<file path="config.mk">
export PLATFORM = asap7
export DESIGN_NAME = accum_seq_ctrl
export DESIGN_NICKNAME = d
export VERILOG_FILES = /design/src/rtl/accum_seq_pkg.sv /design/src/rtl/accum_step.sv /design/src/rtl/accum_seq_ctrl.sv
export SDC_FILE = /design/constraint.sdc
export NUM_CORES = 1
export LEC_CHECK = 0
export ABC_AREA = 1
export BUFFER_PORTS_ARGS = -buffer_cell BUFx2_ASAP7_75t_R
export CAP_MARGIN = 15
export CELL_PAD_IN_SITES_DETAIL_PLACEMENT = 0
export CELL_PAD_IN_SITES_GLOBAL_PLACEMENT = 1
export CORE_MARGIN = 1.5
export CORE_UTILIZATION = 45
export CORNER = TC
export DETAILED_ROUTE_END_ITERATION = 16
export PLACE_DENSITY = 0.89
export SLEW_MARGIN = 5
export SYNTH_ARGS = -nofsm -noshare
export SYNTH_HDL_FRONTEND = slang
export SYNTH_SLANG_ARGS = --single-unit
</file>
<file path="constraint.sdc">
# times in ps, capacitances in fF
create_clock -name i_clk -period 344 [get_ports i_clk]
set_clock_uncertainty 10 [all_clocks]
set_input_delay 34.4 -clock i_clk [delete_from_list [all_inputs] [get_ports i_clk]]
set_output_delay 34.4 -clock i_clk [all_outputs]
set_load 3 [all_outputs]
</file>
<file path="src/rtl/accum_seq_pkg.sv">
// Shared types and constants for the accumulate/step sequencer.
package accum_seq_pkg;

  // Default datapath width for x, y, limit and step counters
  localparam int W_DEF = 8;

  // Termination reason codes reported on o_reason
  localparam logic REASON_LIMIT  = 1'b0;
  localparam logic REASON_BUDGET = 1'b1;

  // Sequencer states
  typedef enum logic [1:0] {
    S_IDLE = 2'd0,
    S_LOAD = 2'd1,
    S_RUN  = 2'd2,
    S_DONE = 2'd3
  } state_t;

endpackage

</file>
<file path="src/rtl/accum_step.sv">
// x/y datapath: holds the two registers and performs one step
// x <= x + y (low W bits), y <= x, exposing the carry out of the adder.
module accum_step
  import accum_seq_pkg::*;
#(
  parameter int W = W_DEF
) (
  input  logic         i_clk,
  input  logic         i_rst_n,
  input  logic         i_load,
  input  logic         i_step,
  input  logic [W-1:0] i_init_x,
  input  logic [W-1:0] i_init_y,
  output logic [W-1:0] o_x,
  output logic [W-1:0] o_y,
  output logic         o_carry
);

  logic [W-1:0] r_x;
  logic [W-1:0] r_y;
  logic [W:0]   w_sum;

  // One bit wider than the operands so bit W is the carry
  assign w_sum   = {1'b0, r_x} + {1'b0, r_y};
  assign o_carry = w_sum[W];
  assign o_x     = r_x;
  assign o_y     = r_y;

  // Seed on load, advance on step, otherwise hold (abort freezes values)
  always_ff @(posedge i_clk or negedge i_rst_n) begin
    if (!i_rst_n) begin
      r_x <= W'(1);
      r_y <= W'(1);
    end else if (i_load) begin
      r_x <= i_init_x;
      r_y <= i_init_y;
    end else if (i_step) begin
      r_x <= w_sum[W-1:0];
      r_y <= r_x;
    end
  end

endmodule

</file>
<file path="src/rtl/accum_seq_ctrl.sv">
// Sequencer top: FSM, step counter, limit/budget latches and result flags
// around the accum_step datapath.
module accum_seq_ctrl
  import accum_seq_pkg::*;
#(
  parameter int W = W_DEF
) (
  input  logic         i_clk,
  input  logic         i_rst_n,
  input  logic         i_start,
  input  logic         i_abort,
  input  logic [W-1:0] i_init_x,
  input  logic [W-1:0] i_init_y,
  input  logic [W-1:0] i_limit,
  input  logic [W-1:0] i_max_steps,
  output logic         o_busy,
  output logic         o_done,
  output logic [W-1:0] o_x_out,
  output logic [W-1:0] o_y_out,
  output logic [W-1:0] o_steps,
  output logic         o_reason,
  output logic         o_ovf
);

  state_t       r_state;
  state_t       w_next;
  logic [W-1:0] r_limit;
  logic [W-1:0] r_max;
  logic [W-1:0] r_steps;
  logic         r_reason;
  logic         r_ovf;

  logic         w_load;
  logic         w_step;
  logic         w_set_budget;
  logic         w_carry;
  logic         w_at_limit;
  logic         w_at_budget;
  logic [W-1:0] w_x;
  logic [W-1:0] w_y;

  accum_step #(.W(W)) u_step (
    .i_clk    (i_clk),
    .i_rst_n  (i_rst_n),
    .i_load   (w_load),
    .i_step   (w_step),
    .i_init_x (i_init_x),
    .i_init_y (i_init_y),
    .o_x      (w_x),
    .o_y      (w_y),
    .o_carry  (w_carry)
  );

  assign w_at_limit  = (w_x >= r_limit);
  assign w_at_budget = (r_steps == r_max);

  // State register
  always_ff @(posedge i_clk or negedge i_rst_n) begin
    if (!i_rst_n) r_state <= S_IDLE;
    else          r_state <= w_next;
  end

  // Next-state: abort outranks everything; limit is checked before budget
  always_comb begin
    w_next = r_state;
    unique case (r_state)
      S_IDLE: if (i_start && !i_abort) w_next = S_LOAD;
      S_LOAD: w_next = i_abort ? S_IDLE : S_RUN;
      S_RUN: begin
        if (i_abort)                        w_next = S_IDLE;
        else if (w_at_limit || w_at_budget) w_next = S_DONE;
      end
      S_DONE: w_next = S_IDLE;
      default: w_next = S_IDLE;
    endcase
  end

  // Outputs and datapath strobes decoded from the current state
  always_comb begin
    w_load       = 1'b0;
    w_step       = 1'b0;
    w_set_budget = 1'b0;
    o_busy       = 1'b0;
    o_done       = 1'b0;
    unique case (r_state)
      S_LOAD: begin
        o_busy = 1'b1;
        w_load = !i_abort;
      end
      S_RUN: begin
        o_busy = 1'b1;
        if (!i_abort && !w_at_limit) begin
          if (w_at_budget) w_set_budget = 1'b1;
          else             w_step       = 1'b1;
        end
      end
      S_DONE: begin
        o_busy = 1'b1;
        o_done = 1'b1;
      end
      default: ;
    endcase
  end

  // Step counter and sticky result flags; cleared on load, held otherwise
  always_ff @(posedge i_clk or negedge i_rst_n) begin
    if (!i_rst_n) begin
      r_steps  <= '0;
      r_reason <= REASON_LIMIT;
      r_ovf    <= 1'b0;
    end else if (w_load) begin
      r_steps  <= '0;
      r_reason <= REASON_LIMIT;
      r_ovf    <= 1'b0;
    end else begin
      if (w_step) begin
        r_steps <= r_steps + W'(1);
        r_ovf   <= r_ovf | w_carry;
      end
      if (w_set_budget) r_reason <= REASON_BUDGET;
    end
  end

  // Run parameters are only meaningful after a load, so they need no reset
  always_ff @(posedge i_clk) begin
    if (w_load) begin
      r_limit <= i_limit;
      r_max   <= i_max_steps;
    end
  end

  assign o_x_out  = w_x;
  assign o_y_out  = w_y;
  assign o_steps  = r_steps;
  assign o_reason = r_reason;
  assign o_ovf    = r_ovf;

endmodule
</file>
==> Implementation_results.wiki, run 1 <==
{| class="wikitable"
! Metric !! Value
|-
| Hold Path Depth || 4
|-
| CTS-repair resized insts || 0
|-
| Worst reg2reg path endpoint || u_step.o_x[3]$_DFFE_PN0P_
|-
| Clk sinks || 44
|-
| Die extent in y || 13.2 µm
|-
| Post-detailed-placement half-perimeter wirelength || 691 µm
|-
| Unrepaired setup endpoints after global routing || false
|-
| Worst hold slack across all endpoints || 3.16 ps
|-
| Switching share of total power || 46.6%
|-
| Die area || 175 µm²
|-
| Final setup fails || 0
|-
| Via count of the first global-routing pass || 3228
|-
| Critical register-to-register path startpoint || r_state[0]$_DFFE_PN0P_
|-
| Number of buffers inserted by post-CTS setup repair || 0
|-
| Final wirelength || 898 µm
|-
| Leak Pwr || 42.8 nW
|-
| Number of warning messages in the yosys log || 1
|-
| Worst setup slack before clock tree synthesis || 23.8 ps
|-
| CTS buffer count || 5
|-
| Setup TNS || 0 ps
|-
| Clock power share || 7.9%
|-
| Critical path type || reg2reg
|-
| Crit start category || flop
|-
| Achievable clock frequency || 3000 MHz
|-
| Number of filler cells placed in the layout || 567
|-
| Count of hold buffers inserted by post-cts repair || 35
|-
| IO Count || 64
|-
| Worst reg-to-reg setup slack || 11 ps
|-
| Clock tree from TritonCTS || done
|-
| Global-route wire length before repair || 1.51 mm
|-
| Delay of the slowest cell on the worst path || 81 ps
|-
| Maximum number of pins on one net before global-route repair || 64
|-
| Area delta synth->final || 23.2%
|-
| Diodes inserted || 0
|-
| Final net count || 538
|-
| Largest buffer count on any clock path || 2
|-
| Max Slew Vio Count || 0
|-
| Arrival time of data at the critical path endpoint || 361 ps
|-
| Part of the Yosys area used for sequential elements || 32.5%
|-
| Max-Slew Margin vs Limit || 48.5%
|-
| Synthesized area || 47.0 µm²
|-
| Power per cell area || 18300 mW/mm²
|-
| Worst-case reg-to-reg path depth || 7
|-
| Portion of total power attributed to sequential cells || 29.6%
|-
| Result of the run || finished, final reports clean
|-
| Number of detailed-routing iterations run before antenna repair || 2
|-
| Largest fanout of any net on the critical path || 63
|-
| Vias || 3358
|-
| Violation count after the first detailed-route iteration || 70
|-
| Weighted congestion reported at the end of routability-driven placement || 0.543
|-
| Max-cap check violation count || 0
|-
| Share of the clock period used by the worst path || 96.8%
|-
| Power dissipated by switching net loads || 0.000493 W
|-
| Data required time at the worst endpoint || 372 ps
|-
| Worst-margin pin slew || 165 ps
|-
| Crit path cell chain || INVx1 -> AND3x1 -> BUFx10 -> AND2x2 -> AO21x1 -> NAND2x2 -> OAI21x1
|-
| Detail-routed via count per cell || 5.83
|-
| Number of synthesized register bits || 44
|-
| Final cell count without fillers || 576
|-
| Initial Util || 46.3%
|-
| Highest-count cells in the layout ignoring fill and taps || BUFx2, NOR2x1, INVx1
|-
| Clock latency at the later pin of the worst-skew pair || 57 ps
|-
| Average wire length per cell after detail routing || 1.56 µm
|-
| Power Internal || 0.000565 W
|-
| Hold Crit Class || in2reg
|-
| Most common library cell in the layout ignoring fill and taps || BUFx2
|-
| Final critical delay including setup and external delays || 333 ps
|-
| Cell count after synthesis || 369
|-
| Reg clk slew, reported paths || 41 ps
|-
| Netlist cell types || 34
|-
| Number of nets with antenna violations after routing || 0
|-
| CTS root buf || BUFx2
|-
| CP endpoint kind || flop
|-
| Peak supply drop || 6.85 mV
|-
| Number of failing hold endpoints at the final stage || 0
|-
| Row Count || 37
|-
| Drt drc || 0
|-
| Count of buffers inserted at the top-level ports || 63
|-
| Worst min-delay path startpoint || i_abort
|-
| Placeable core region || 101 µm²
|-
| Hold Path End || r_state[1]$_DFFE_PN0P_
|-
| Share of cells above drive strength 1 || 37.5%
|-
| Combinational group share of total power || 62.5%
|-
| Overflow after GRT || 0
|-
| H-tree levels || 2
|-
| Crit-path slowest cell || DFFASRHQNx1
|-
| Crit path setup slack, layout || 10.9 ps
|-
| Instance count after placement with tap cells included || 524
|-
| Avg Cell Area, Syn || 0.127 µm²
|-
| Horiz. Die Dim || 13.2 µm
|-
| Tot GR Track Use || 6.41%
|}
## kinds of logic after synthesis
group	after synthesis	synth area share, %
AOI/OAI and AO/OA	92	21.2
buffers and inverters	73	10.2
adders and majority gates	3	0.993
xor gates and xnor gates	23	7.92
other	1	0.0931
DFF	44	32.5
and+or+nand+nor	133	27.1
## critical path: cells and delay by family (launching register included)
kind / cells / cell delay, ps
simple gates: 3 / 89
buf+inv: 2 / 55
flops: 1 / 81
compound gates: 2 / 31
## sequential cells by signal, indices dropped and copies added (netlist names)
register / flops
o_reason: 1
u_step.o_y: 8
r_limit: 8
r_state: 2
o_ovf: 1
r_max: 8
u_step.o_x: 8
o_steps: 8
## area by class of cell
type                    count  area, µm²  area share (%)
tie cells                  28       1.22            2.12
inverters                  52       2.49            4.31
clock buffers               7      0.671            1.16
repair buffers            119       9.08            15.7
flip-flops and latches     44       15.3            26.4
well taps                  74       2.16            3.73
clock inverters             1     0.0729           0.126
multi-input cells         251       26.9            46.4
## worst max-delay path by stage
stage,start,end,slack [ps]
floorplan,o_steps[0]$_DFFE_PN0P_,u_step.o_y[7]$_DFFE_PN0P_,26
global placement,u_step.o_x[7]$_DFFE_PN0P_,u_step.o_x[4]$_DFFE_PN0P_,27
finish,r_state[0]$_DFFE_PN0P_,u_step.o_x[3]$_DFFE_PN0P_,11
global route,u_step.o_x[7]$_DFFE_PN0P_,u_step.o_x[4]$_DFFE_PN0P_,6
detailed placement,u_step.o_x[7]$_DFFE_PN0P_,u_step.o_x[4]$_DFFE_PN0P_,24
CTS,u_step.o_x[7]$_DFFE_PN0P_,u_step.o_x[4]$_DFFE_PN0P_,19
## stage by stage
stage | total power [W] | cell area [µm²] | util, %
floorplan | 0.000895 | 48.1 | -
global placement | 0.000967 | 53.9 | 53.1
detailed placement | 0.000976 | 53.9 | 53.1
CTS | 0.00106 | 57.2 | 56.4
global route | 0.00110 | 57.8 | 57.0
finish | 0.00106 | 57.8 | 57.0
## power groups by stage
stage                     registers (W)  logic, W  clock network (W)
final                          0.000313  0.000661          0.0000837
after global routing           0.000320  0.000696          0.0000891
after CTS                      0.000314  0.000665          0.0000848
after detailed placement       0.000320  0.000656                  0
after global placement         0.000319  0.000649                  0
after floorplan                0.000285  0.000610                  0
## cells in the mapped netlist, drive strengths merged
| cell type | n | area share [%] |
|---|---|---|
| OR4 | 1 | 0.22 |
| NAND2 | 51 | 11 |
| MAJ | 2 | 0.56 |
| XNOR2 | 11 | 3.8 |
| NAND3 | 4 | 1.4 |
| BUF | 21 | 4.9 |
| FA | 1 | 0.43 |
| AOI22 | 2 | 0.62 |
| NOR2 | 60 | 11 |
| OAI21 | 34 | 8.4 |
| AND2 | 10 | 1.9 |
| DFFHQN | 16 | 9.9 |
| XOR2 | 12 | 4.1 |
| TIEHI | 1 | 0.093 |
| AO21 | 29 | 5.4 |
| INV | 52 | 5.3 |
| AND3 | 4 | 0.75 |
| DFFASRHQN | 28 | 23 |
| OAI22 | 2 | 0.62 |
| AOI211 | 1 | 0.37 |
| NOR3 | 2 | 0.68 |
| OA21 | 9 | 2.0 |
| AO22 | 1 | 0.28 |
| AOI21 | 14 | 3.5 |
| OR2 | 1 | 0.19 |
## layer usage
| metal | vias up | routed length (µm) | GRT usage [%] |
|---|---|---|---|
| M7 | - | 0 | 0 |
| M6 | 0 | 0 | 0 |
| M5 | 0 | 27 | 1.61 |
| M4 | 35 | 68 | 2.13 |
| M3 | 143 | 438 | 12.9 |
| M2 | 1804 | 364 | 14.5 |
| M1 | 1376 | - | - |
(Power assumes the default switching activity.)
==> run 2: changes to the inputs <==
- CORE_UTILIZATION: 45 -> 30
- PLACE_DENSITY: 0.89 -> 0.66
- RECOVER_POWER: unset -> 100
==> run 2 against run 1 <==
  * Critical path depth is 3 higher
  * Critical endpoint is now u_step.o_y[5]$_DFFE_PN0P_
  * Total power is 4.3% higher
  * Flip-flop and latch count stayed put
  * Via count is 1.3% lower
  * First-iteration DRC count is 51% lower
  * Non-clock buffer count is 1 lower
  * Combinational power is 1% lower
  * Critical path type unchanged
  * Register-to-register slack better by 8 ps
  * Routed wire length is 4.9% higher
  * Largest cell class unchanged
  * Die area is 38% higher
  * Sequential power is 2% lower
==> Implementation_results.wiki, run 2 (same netlist as run 1, synthesis figures left out) <==
{| class="wikitable"
! Metric !! Value
|-
| Result of the run || finished, final reports clean
|-
| Number of detailed-routing iterations run before antenna repair || 2 (unchanged)
|-
| Highest-count cells in the layout ignoring fill and taps || BUFx2, NOR2x1, INVx1, NAND2x1, OAI21x1
|-
| H-tree levels || 2 (unchanged)
|-
| Number of failing hold endpoints at the final stage || 0 (unchanged)
|-
| Crit-path leading delay family || flip-flops
|-
| Hold Crit Class || in2async
|-
| Diodes inserted || 0 (unchanged)
|-
| Unrepaired setup endpoints after global routing || false
|-
| Global-route wire length before repair || 1.53 mm (+1.3%)
|-
| Weighted congestion reported at the end of routability-driven placement || 0.511 (-5.9%)
|-
| Clock tree from TritonCTS || done
|-
| Setup TNS || 0 ps (unchanged)
|-
| Max-cap check violation count || 0 (unchanged)
|-
| Violation count after the first detailed-route iteration || 34 (-51%)
|-
| Power per cell area || 18900 mW/mm² (+3.2%)
|-
| CP endpoint kind || flop
|-
| Worst-margin pin slew || 141 ps (-23.4 ps)
|-
| Peak supply drop || 4.10 mV (-40%)
|-
| Combinational group share of total power || 59.1% (-3.4 points)
|-
| Area delta synth->final || 24.4%
|-
| Arrival time of data at the critical path endpoint || 355 ps (-6 ps)
|-
| Crit start category || flop
|-
| Placeable core region || 152 µm² (+49%)
|-
| Number of filler cells placed in the layout || 831 (+47%)
|-
| Number of nets with antenna violations after routing || 0 (unchanged)
|-
| Share of cells above drive strength 1 || 35.3% (-2.1 points)
|-
| Sequential cell area || 15.3 µm² (unchanged)
|-
| Worst reg-to-reg setup slack || 19 ps (+8 ps)
|-
| CTS buffer count || 5 (unchanged)
|-
| Max Slew Vio Count || 0 (unchanged)
|-
| Fin util || 38.5% (-18 points)
|-
| Initial Util || 31.0% (-15 points)
|-
| Vias || 3316 (-1.3%)
|-
| Horiz. Die Dim || 15.5 µm (+17%)
|-
| CTS-repair resized insts || 0 (unchanged)
|-
| Source of the critical timing path || u_step.o_x[6]$_DFFE_PN0P_
|-
| Most common library cell in the layout ignoring fill and taps || BUFx2
|-
| Max-Slew Margin vs Limit || 55.8% (+7.3 points)
|-
| Clk sinks || 44 (unchanged)
|-
| Critical register-to-register path startpoint || u_step.o_x[6]$_DFFE_PN0P_
|-
| Row Count || 45 (+22%)
|-
| Share of the clock period used by the worst path || 94.4% (-2.4 points)
|-
| Reg clk slew, reported paths || 27 ps (-14 ps)
|-
| Crit-path slowest cell || DFFASRHQNx1
|-
| Final setup fails || 0 (unchanged)
|-
| Via count of the first global-routing pass || 3287 (+1.8%)
|-
| Maximum number of pins on one net before global-route repair || 51 (-20%)
|-
| Largest fanout of any net on the critical path || 19 (-70%)
|-
| CTS root buf || BUFx4
|-
| Leak Pwr || 43.1 nW (+0.79%)
|-
| Final wirelength || 942 µm (+4.9%)
|-
| Overflow after GRT || 0 (unchanged)
|-
| Clock power share || 13.1% (+5.2 points)
|-
| Power dissipated by switching net loads || 0.000488 W (-1.2%)
|-
| Count of buffers inserted at the top-level ports || 63 (unchanged)
|-
| Average wire length per cell after detail routing || 1.59 µm (+2.2%)
|-
| Worst-case reg-to-reg path depth || 10 (+3)
|-
| Buffer and inverter count on the worst path || 2 (unchanged)
|-
| Power Internal || 0.000616 W (+9.0%)
|-
| Drt drc || 0 (unchanged)
|-
| Largest buffer count on any clock path || 2 (unchanged)
|-
| Delay of the slowest cell on the worst path || 97 ps (+17 ps)
|-
| Clock latency at the later pin of the worst-skew pair || 60 ps (+3 ps)
|-
| Crit path setup slack, layout || 19.3 ps (+8.42 ps)
|-
| Detail-routed via count per cell || 5.61 (-3.8%)
|-
| Die area || 241 µm² (+38%)
|-
| Final net count || 537 (-0.19%)
|-
| Tot GR Track Use || 4.95% (-1.5 points)
|-
| Switching share of total power || 44.2% (-2.4 points)
|-
| Critical path type || reg2reg
|-
| Portion of total power attributed to sequential cells || 27.7% (-1.9 points)
|-
| Instance count on the critical path || 10 (+3)
|-
| IO Count || 64 (unchanged)
|-
| Final critical delay including setup and external delays || 325 ps (-8.42 ps)
|-
| Area used by multi-input combinational logic || 26.4 µm² (-1.5%)
|-
| Data required time at the worst endpoint || 374 ps (+3 ps)
|-
| Post-detailed-placement half-perimeter wirelength || 738 µm (+6.8%)
|-
| Die extent in y || 15.5 µm (+17%)
|-
| Achievable clock frequency || 3080 MHz (+2.6%)
|-
| Crit path cell chain || INVx5 -> NAND2x1 -> NOR2x1 -> NOR2x1 -> OAI21x1 -> AOI21x1 -> AOI21x1 -> BUFx3 -> NAND2x1 -> OAI21x1
|-
| Worst reg2reg path endpoint || u_step.o_y[5]$_DFFE_PN0P_
|-
| Worst setup slack before clock tree synthesis || 17.4 ps (-6.41 ps)
|}
[run 2: area by class of cell]
cell class,count,area share [%]
timing repair buffer,118,15.2
multi-input combinational,251,45.3
inverter,52,4.19
sequential,44,26.2
tie,28,2.10
clock buffer,8,2.57
tap,90,4.49
[run 2: timing repair]
action,CTS,global route
setup endpoints to repair,0,1
hold buffers,42,0
setup buffers,0,2
hold endpoints to repair,51,0
[run 2: worst max path at each step]
stage / slack [ps] / endpoint
floorplan: 26 / u_step.o_y[7]$_DFFE_PN0P_
global placement: 21 / u_step.o_x[0]$_DFFE_PN1P_
detailed placement: 17 / u_step.o_x[0]$_DFFE_PN1P_
CTS: 15 / u_step.o_x[0]$_DFFE_PN1P_
global route: 5 / o_steps[4]$_DFFE_PN0P_
finish: 19 / u_step.o_y[5]$_DFFE_PN0P_
[run 2: power groups by stage]
stage,Combinational [W],Sequential [W],Clock (W)
floorplan,0.000610,0.000285,0
global placement,0.000650,0.000319,0
detailed placement,0.000654,0.000319,0
CTS,0.000664,0.000314,0.000147
global route,0.000688,0.000313,0.000152
finish,0.000653,0.000306,0.000145
[run 2: metal layers]
metal | share of wire, % | wire length, µm | up-vias | track usage [%]
M7 | 0 | 0 | - | 0
M6 | 0 | 0 | 0 | 0
M5 | 5.4 | 51 | 0 | 2.33
M4 | 7.5 | 71 | 41 | 1.62
M3 | 47 | 443 | 131 | 9.75
M2 | 40 | 375 | 1772 | 10.4
M1 | - | - | 1372 | -
[run 2: per-stage QoR]
step	power, W	instance area [µm²]	hold WS [ps]	cells
final	0.00110	58.4	1.36	591
after global placement	0.000969	54.3	49.2	539
after detailed placement	0.000973	54.3	49.5	539
after global routing	0.00115	58.4	0.665	591
after CTS	0.00113	58.8	1.26	589
after floorplan	0.000895	48.1	-2.27	396
==> run 3: changes to the inputs <==
- CTS_BUF_LIST: unset -> BUFx8_ASAP7_75t_R BUFx16f_ASAP7_75t_R
- CTS_CLUSTER_DIAMETER: unset -> 20
- SYNTH_HIERARCHICAL: unset -> 1
- SYNTH_MINIMUM_KEEP_SIZE: unset -> 0
==> run 3 against run 2 <==
  * First-iteration DRC count rose to 2.6 times the previous value
  * Count of clock-buffer cells in the layout fell by 2
  * Hold slack improved by 1.5 ps
  * Final cell count fell by 10%
  * Routed wire length fell by 3.5%
  * Design area fell by 6.1%
  * Critical path depth did not move
  * Flip-flop and latch count did not move
  * Core utilization rose by 1.1 points
  * Via count fell by 8.9%
==> Implementation_results.wiki, run 3 <==
{| class="wikitable"
! Metric !! Value
|-
| Violation count after the first detailed-route iteration || 89 (+160%)
|-
| M3 layer wire length in the routed design || 432 µm (-2.5%)
|-
| Max Slew Vio Count || 0 (unchanged)
|-
| Largest fanout of any net on the critical path || 15 (-4)
|-
| Die extent in y || 15.0 µm (-3.4%)
|-
| Detail-routed via count per cell || 5.70 (+1.6%)
|-
| Avg Cell Area, Syn || 0.135 µm² (+6.2%)
|-
| Number of filler cells placed in the layout || 714 (-14%)
|-
| Tot GR Track Use || 5.03% (+0.083 points)
|-
| Max-cap check violation count || 0 (unchanged)
|-
| Placeable core region || 139 µm² (-8.6%)
|-
| Critical register-to-register path startpoint || u_step/o_x[7]$_DFFE_PN0P_
|-
| Length of routed wiring on M2 || 375 µm (unchanged)
|-
| Instance count after placement with tap cells included || 498 (-7.6%)
|-
| Arrival time of data at the critical path endpoint || 351 ps (-4 ps)
|-
| Combinational family with the most area after synthesis || simple AND/OR/NAND/NOR gates
|-
| Clock latency at the later pin of the worst-skew pair || 50 ps (-9 ps)
|-
| CTS root buf || BUFx8
|-
| Final net count || 480 (-11%)
|-
| CTS-repair resized insts || 0 (unchanged)
|-
| Number of warning messages in the yosys log || 33 (+32)
|-
| Number of detailed-routing iterations run before antenna repair || 4 (+2)
|-
| Maximum number of pins on one net before global-route repair || 36 (-29%)
|-
| Clk sinks || 44 (unchanged)
|-
| Die area || 225 µm² (-6.7%)
|-
| Area delta synth->final || 27.3%
|-
| Overflow after GRT || 0 (unchanged)
|-
| Leak Pwr || 40.5 nW (-6.1%)
|-
| Cell type with the highest aggregate area in the netlist || DFFASRHQNx1
|-
| Part of the Yosys area used for sequential elements || 35.5% (+2.9 points)
|-
| IO Count || 64 (unchanged)
|-
| Final critical delay including setup and external delays || 328 ps (+3.52 ps)
|-
| Post-synthesis xor/xnor area fraction || 10.0% (+2.1 points)
|-
| Peak supply drop || 3.90 mV (-5.0%)
|-
| Share of synthesized cell area in full adder, half adder and majority cells || 0.474% (-0.52 points)
|-
| Power per cell area || 20200 mW/mm² (+7.0%)
|-
| Share of cells above drive strength 1 || 38.1% (+2.7 points)
|-
| Crit path cell chain || INVx2 -> XOR2x1 -> NAND2x1 -> NOR2x1 -> INVx1 -> OAI21x1 -> NOR2x2 -> NOR2x2 -> AND2x2 -> AO221x1
|-
| Worst setup slack before clock tree synthesis || 16.1 ps (-1.29 ps)
|-
| Library cell with the highest instance count after synthesis || INVx1
|-
| Critical Path End || u_step/o_y[5]$_DFFE_PN0P_
|-
| Crit start category || flop
|-
| Leading cell types by count after synthesis || INVx1, NOR2x1, DFFASRHQNx1, OAI21x1
|-
| Drt drc || 0 (unchanged)
|-
| Source of the critical timing path || u_step/o_x[7]$_DFFE_PN0P_
|-
| Crit path top cell by count || NOR2x2
|-
| Row Count || 43 (-4.4%)
|-
| Average wire length per cell after detail routing || 1.72 µm (+7.6%)
|-
| Unrepaired setup endpoints after global routing || false
|-
| Weighted congestion reported at the end of routability-driven placement || 0.507 (-0.76%)
|-
| Worst reg-to-reg setup slack || 16 ps (-4 ps)
|-
| Cell count after synthesis || 319 (-14%)
|-
| Diodes inserted || 0 (unchanged)
|-
| Count of buffers inserted at the top-level ports || 63 (unchanged)
|-
| Clock tree from TritonCTS || done
|-
| M4 routed wirelength || 71 µm (unchanged)
|-
| Final wirelength || 909 µm (-3.5%)
|-
| H-tree levels || 2 (unchanged)
|-
| Horiz. Die Dim || 15.0 µm (-3.4%)
|-
| Number of nets with antenna violations after routing || 0 (unchanged)
|-
| CP endpoint kind || flop
|-
| Number of failing hold endpoints at the final stage || 0 (unchanged)
|-
| Crit-path slowest cell || DFFASRHQNx1
|-
| Fin util || 39.6% (+1.1 points)
|-
| Worst-case reg-to-reg path depth || 10 (unchanged)
|-
| Critical path type || reg2reg
|-
| Achievable clock frequency || 3050 MHz (-1.1%)
|-
| Top_reg_cell synth || DFFASRHQNx1
|-
| Number of synthesized register bits || 44 (unchanged)
|-
| Hold Crit Class || in2reg
|-
| Portion of synthesized cell area occupied by the leading cell type || 24.6% (+2.0 points)
|-
| Crit path setup slack, layout || 15.8 ps (-3.52 ps)
|-
| Delay of the slowest cell on the worst path || 73 ps (-24 ps)
|-
| Result of the run || finished, final reports clean
|-
| Share of the clock period used by the worst path || 95.4% (+1.0 points)
|-
| Worst-margin pin slew || 141 ps (-0.346 ps)
|-
| Final cell count without fillers || 530 (-10%)
|-
| Netlist cell types || 35 (+2.9%)
|-
| CTS buffer count || 5 (unchanged)
|-
| Reg clk slew, reported paths || 18 ps (-10 ps)
|-
| Global-route wire length before repair || 1.48 mm (-3.2%)
|-
| Worst reg2reg path endpoint || u_step/o_y[5]$_DFFE_PN0P_
|-
| Most common library cell in the layout ignoring fill and taps || BUFx2
|-
| Synthesized area || 43.1 µm² (-8.2%)
|-
| Largest buffer count on any clock path || 2 (unchanged)
|-
| Vias || 3021 (-8.9%)
|-
| Via count of the first global-routing pass || 2941 (-11%)
|-
| Data required time at the worst endpoint || 367 ps (-7 ps)
|-
| Simple-gate share of the synthesized area || 24.4% (-2.7 points)
|-
| Compound-gate portion of the synthesized area || 21.9% (+0.68 points)
|-
| Async set-or-reset flop fraction in the synthesized netlist || 63.6% (unchanged)
|-
| Highest-count cells in the layout ignoring fill and taps || BUFx2, INVx1, NOR2x1
|-
| Max-Slew Margin vs Limit || 55.9% (+0.11 points)
|-
| Final setup fails || 0 (unchanged)
|-
| Initial Util || 31.1% (+0.12 points)
|-
| Post-detailed-placement half-perimeter wirelength || 740 µm (+0.35%)
|-
| Area contributors post-synth || DFFASRHQNx1, DFFHQNx1, NOR2x1
|}
[run 3: changes by cell type after synthesis, sizes merged, moves of 4 or more]
cell,before,now
AND2,10,20
AO21,29,21
AO221,0,10
BUF,21,11
INV,52,48
NAND2,51,27
NOR2,60,41
OA21,9,2
OAI21,34,27
XOR2,12,18
[run 3: area by class of cell]
type                            count  area (µm²)  share of cell area (%)
Clock buffer                        6        1.20                    2.18
Clock inverter                      2       0.190                   0.345
Inverter                           48        2.26                    4.12
Multi-Input combinational cell    214        24.5                    44.7
Sequential cell                    44        15.3                    27.9
Tap cell                           86        2.51                    4.57
Tie cell                           28        1.22                    2.23
Timing Repair Buffer              102        7.68                    14.0
[run 3: worst min-delay path by stage]
stage          cells after the start  slack, ps                        end            from
3_5_place_dp                       2         49         r_max[5]$_DFFE_PP_  i_max_steps[5]
2_1_floorplan                      0         -2  u_step/o_x[0]$_DFFE_PN1P_         i_rst_n
4_1_cts                            2          2  u_step/o_y[5]$_DFFE_PN0P_     i_init_y[5]
3_3_place_gp                       2         49         r_max[4]$_DFFE_PP_  i_max_steps[4]
6_report                           2          3  u_step/o_y[5]$_DFFE_PN0P_     i_init_y[5]
5_1_grt                            2        0.7  u_step/o_y[5]$_DFFE_PN0P_     i_init_y[5]
[run 3: cell families after synthesis]
logic type	Yosys count
xor gates and xnor gates	26
adders and majority gates	1
and+or+nand+nor	106
DFF	44
AOI/OAI and AO/OA	81
buffers and inverters	59
other	2
[run 3: repair_timing]
action,4_1_cts,5_1_grt
setup endpoints to repair,0,0
hold buffers,24,0
setup buffers,0,0
endpoints found under the hold margin,34,0
[run 3: routing by layer]
layer,track usage (%),share of wire [%],vias up
M7,0,0,-
M6,0,0,0
M5,1.32,3.2,0
M4,1.93,7.8,33
M3,9.83,48,118
M2,11.4,41,1647
M1,-,-,1223
[run 3: critical path: cells and delay by family, from the launching register on]
kind | cells | cell delay [ps]
AND/OR/NAND/NOR | 5 | 121
flip-flops | 1 | 73
XOR/XNOR | 1 | 28
AO/OA/AOI/OAI | 2 | 37
buffers and inverters | 2 | 40
[run 3: stage by stage]
stage | instance area (µm²) | setup TNS (ps) | hold slack [ps] | power [W]
final | 54.9 | 0 | 2.89 | 0.00111
after global routing | 54.9 | 0 | 0.698 | 0.00116
after CTS | 55.1 | 0 | 1.67 | 0.00113
after detailed placement | 52.0 | 0 | 49.5 | 0.000992
after global placement | 52.0 | 0 | 49.2 | 0.000988
after floorplan | 44.5 | -4.10 | -2.27 | 0.000876
[run 3: report_power, final]
part           internal [W]  switching, W  total, W
sequential         0.000238     0.0000687  0.000307
combinational      0.000293      0.000379  0.000672
clock             0.0000727     0.0000580  0.000131
total              0.000604      0.000506   0.00111
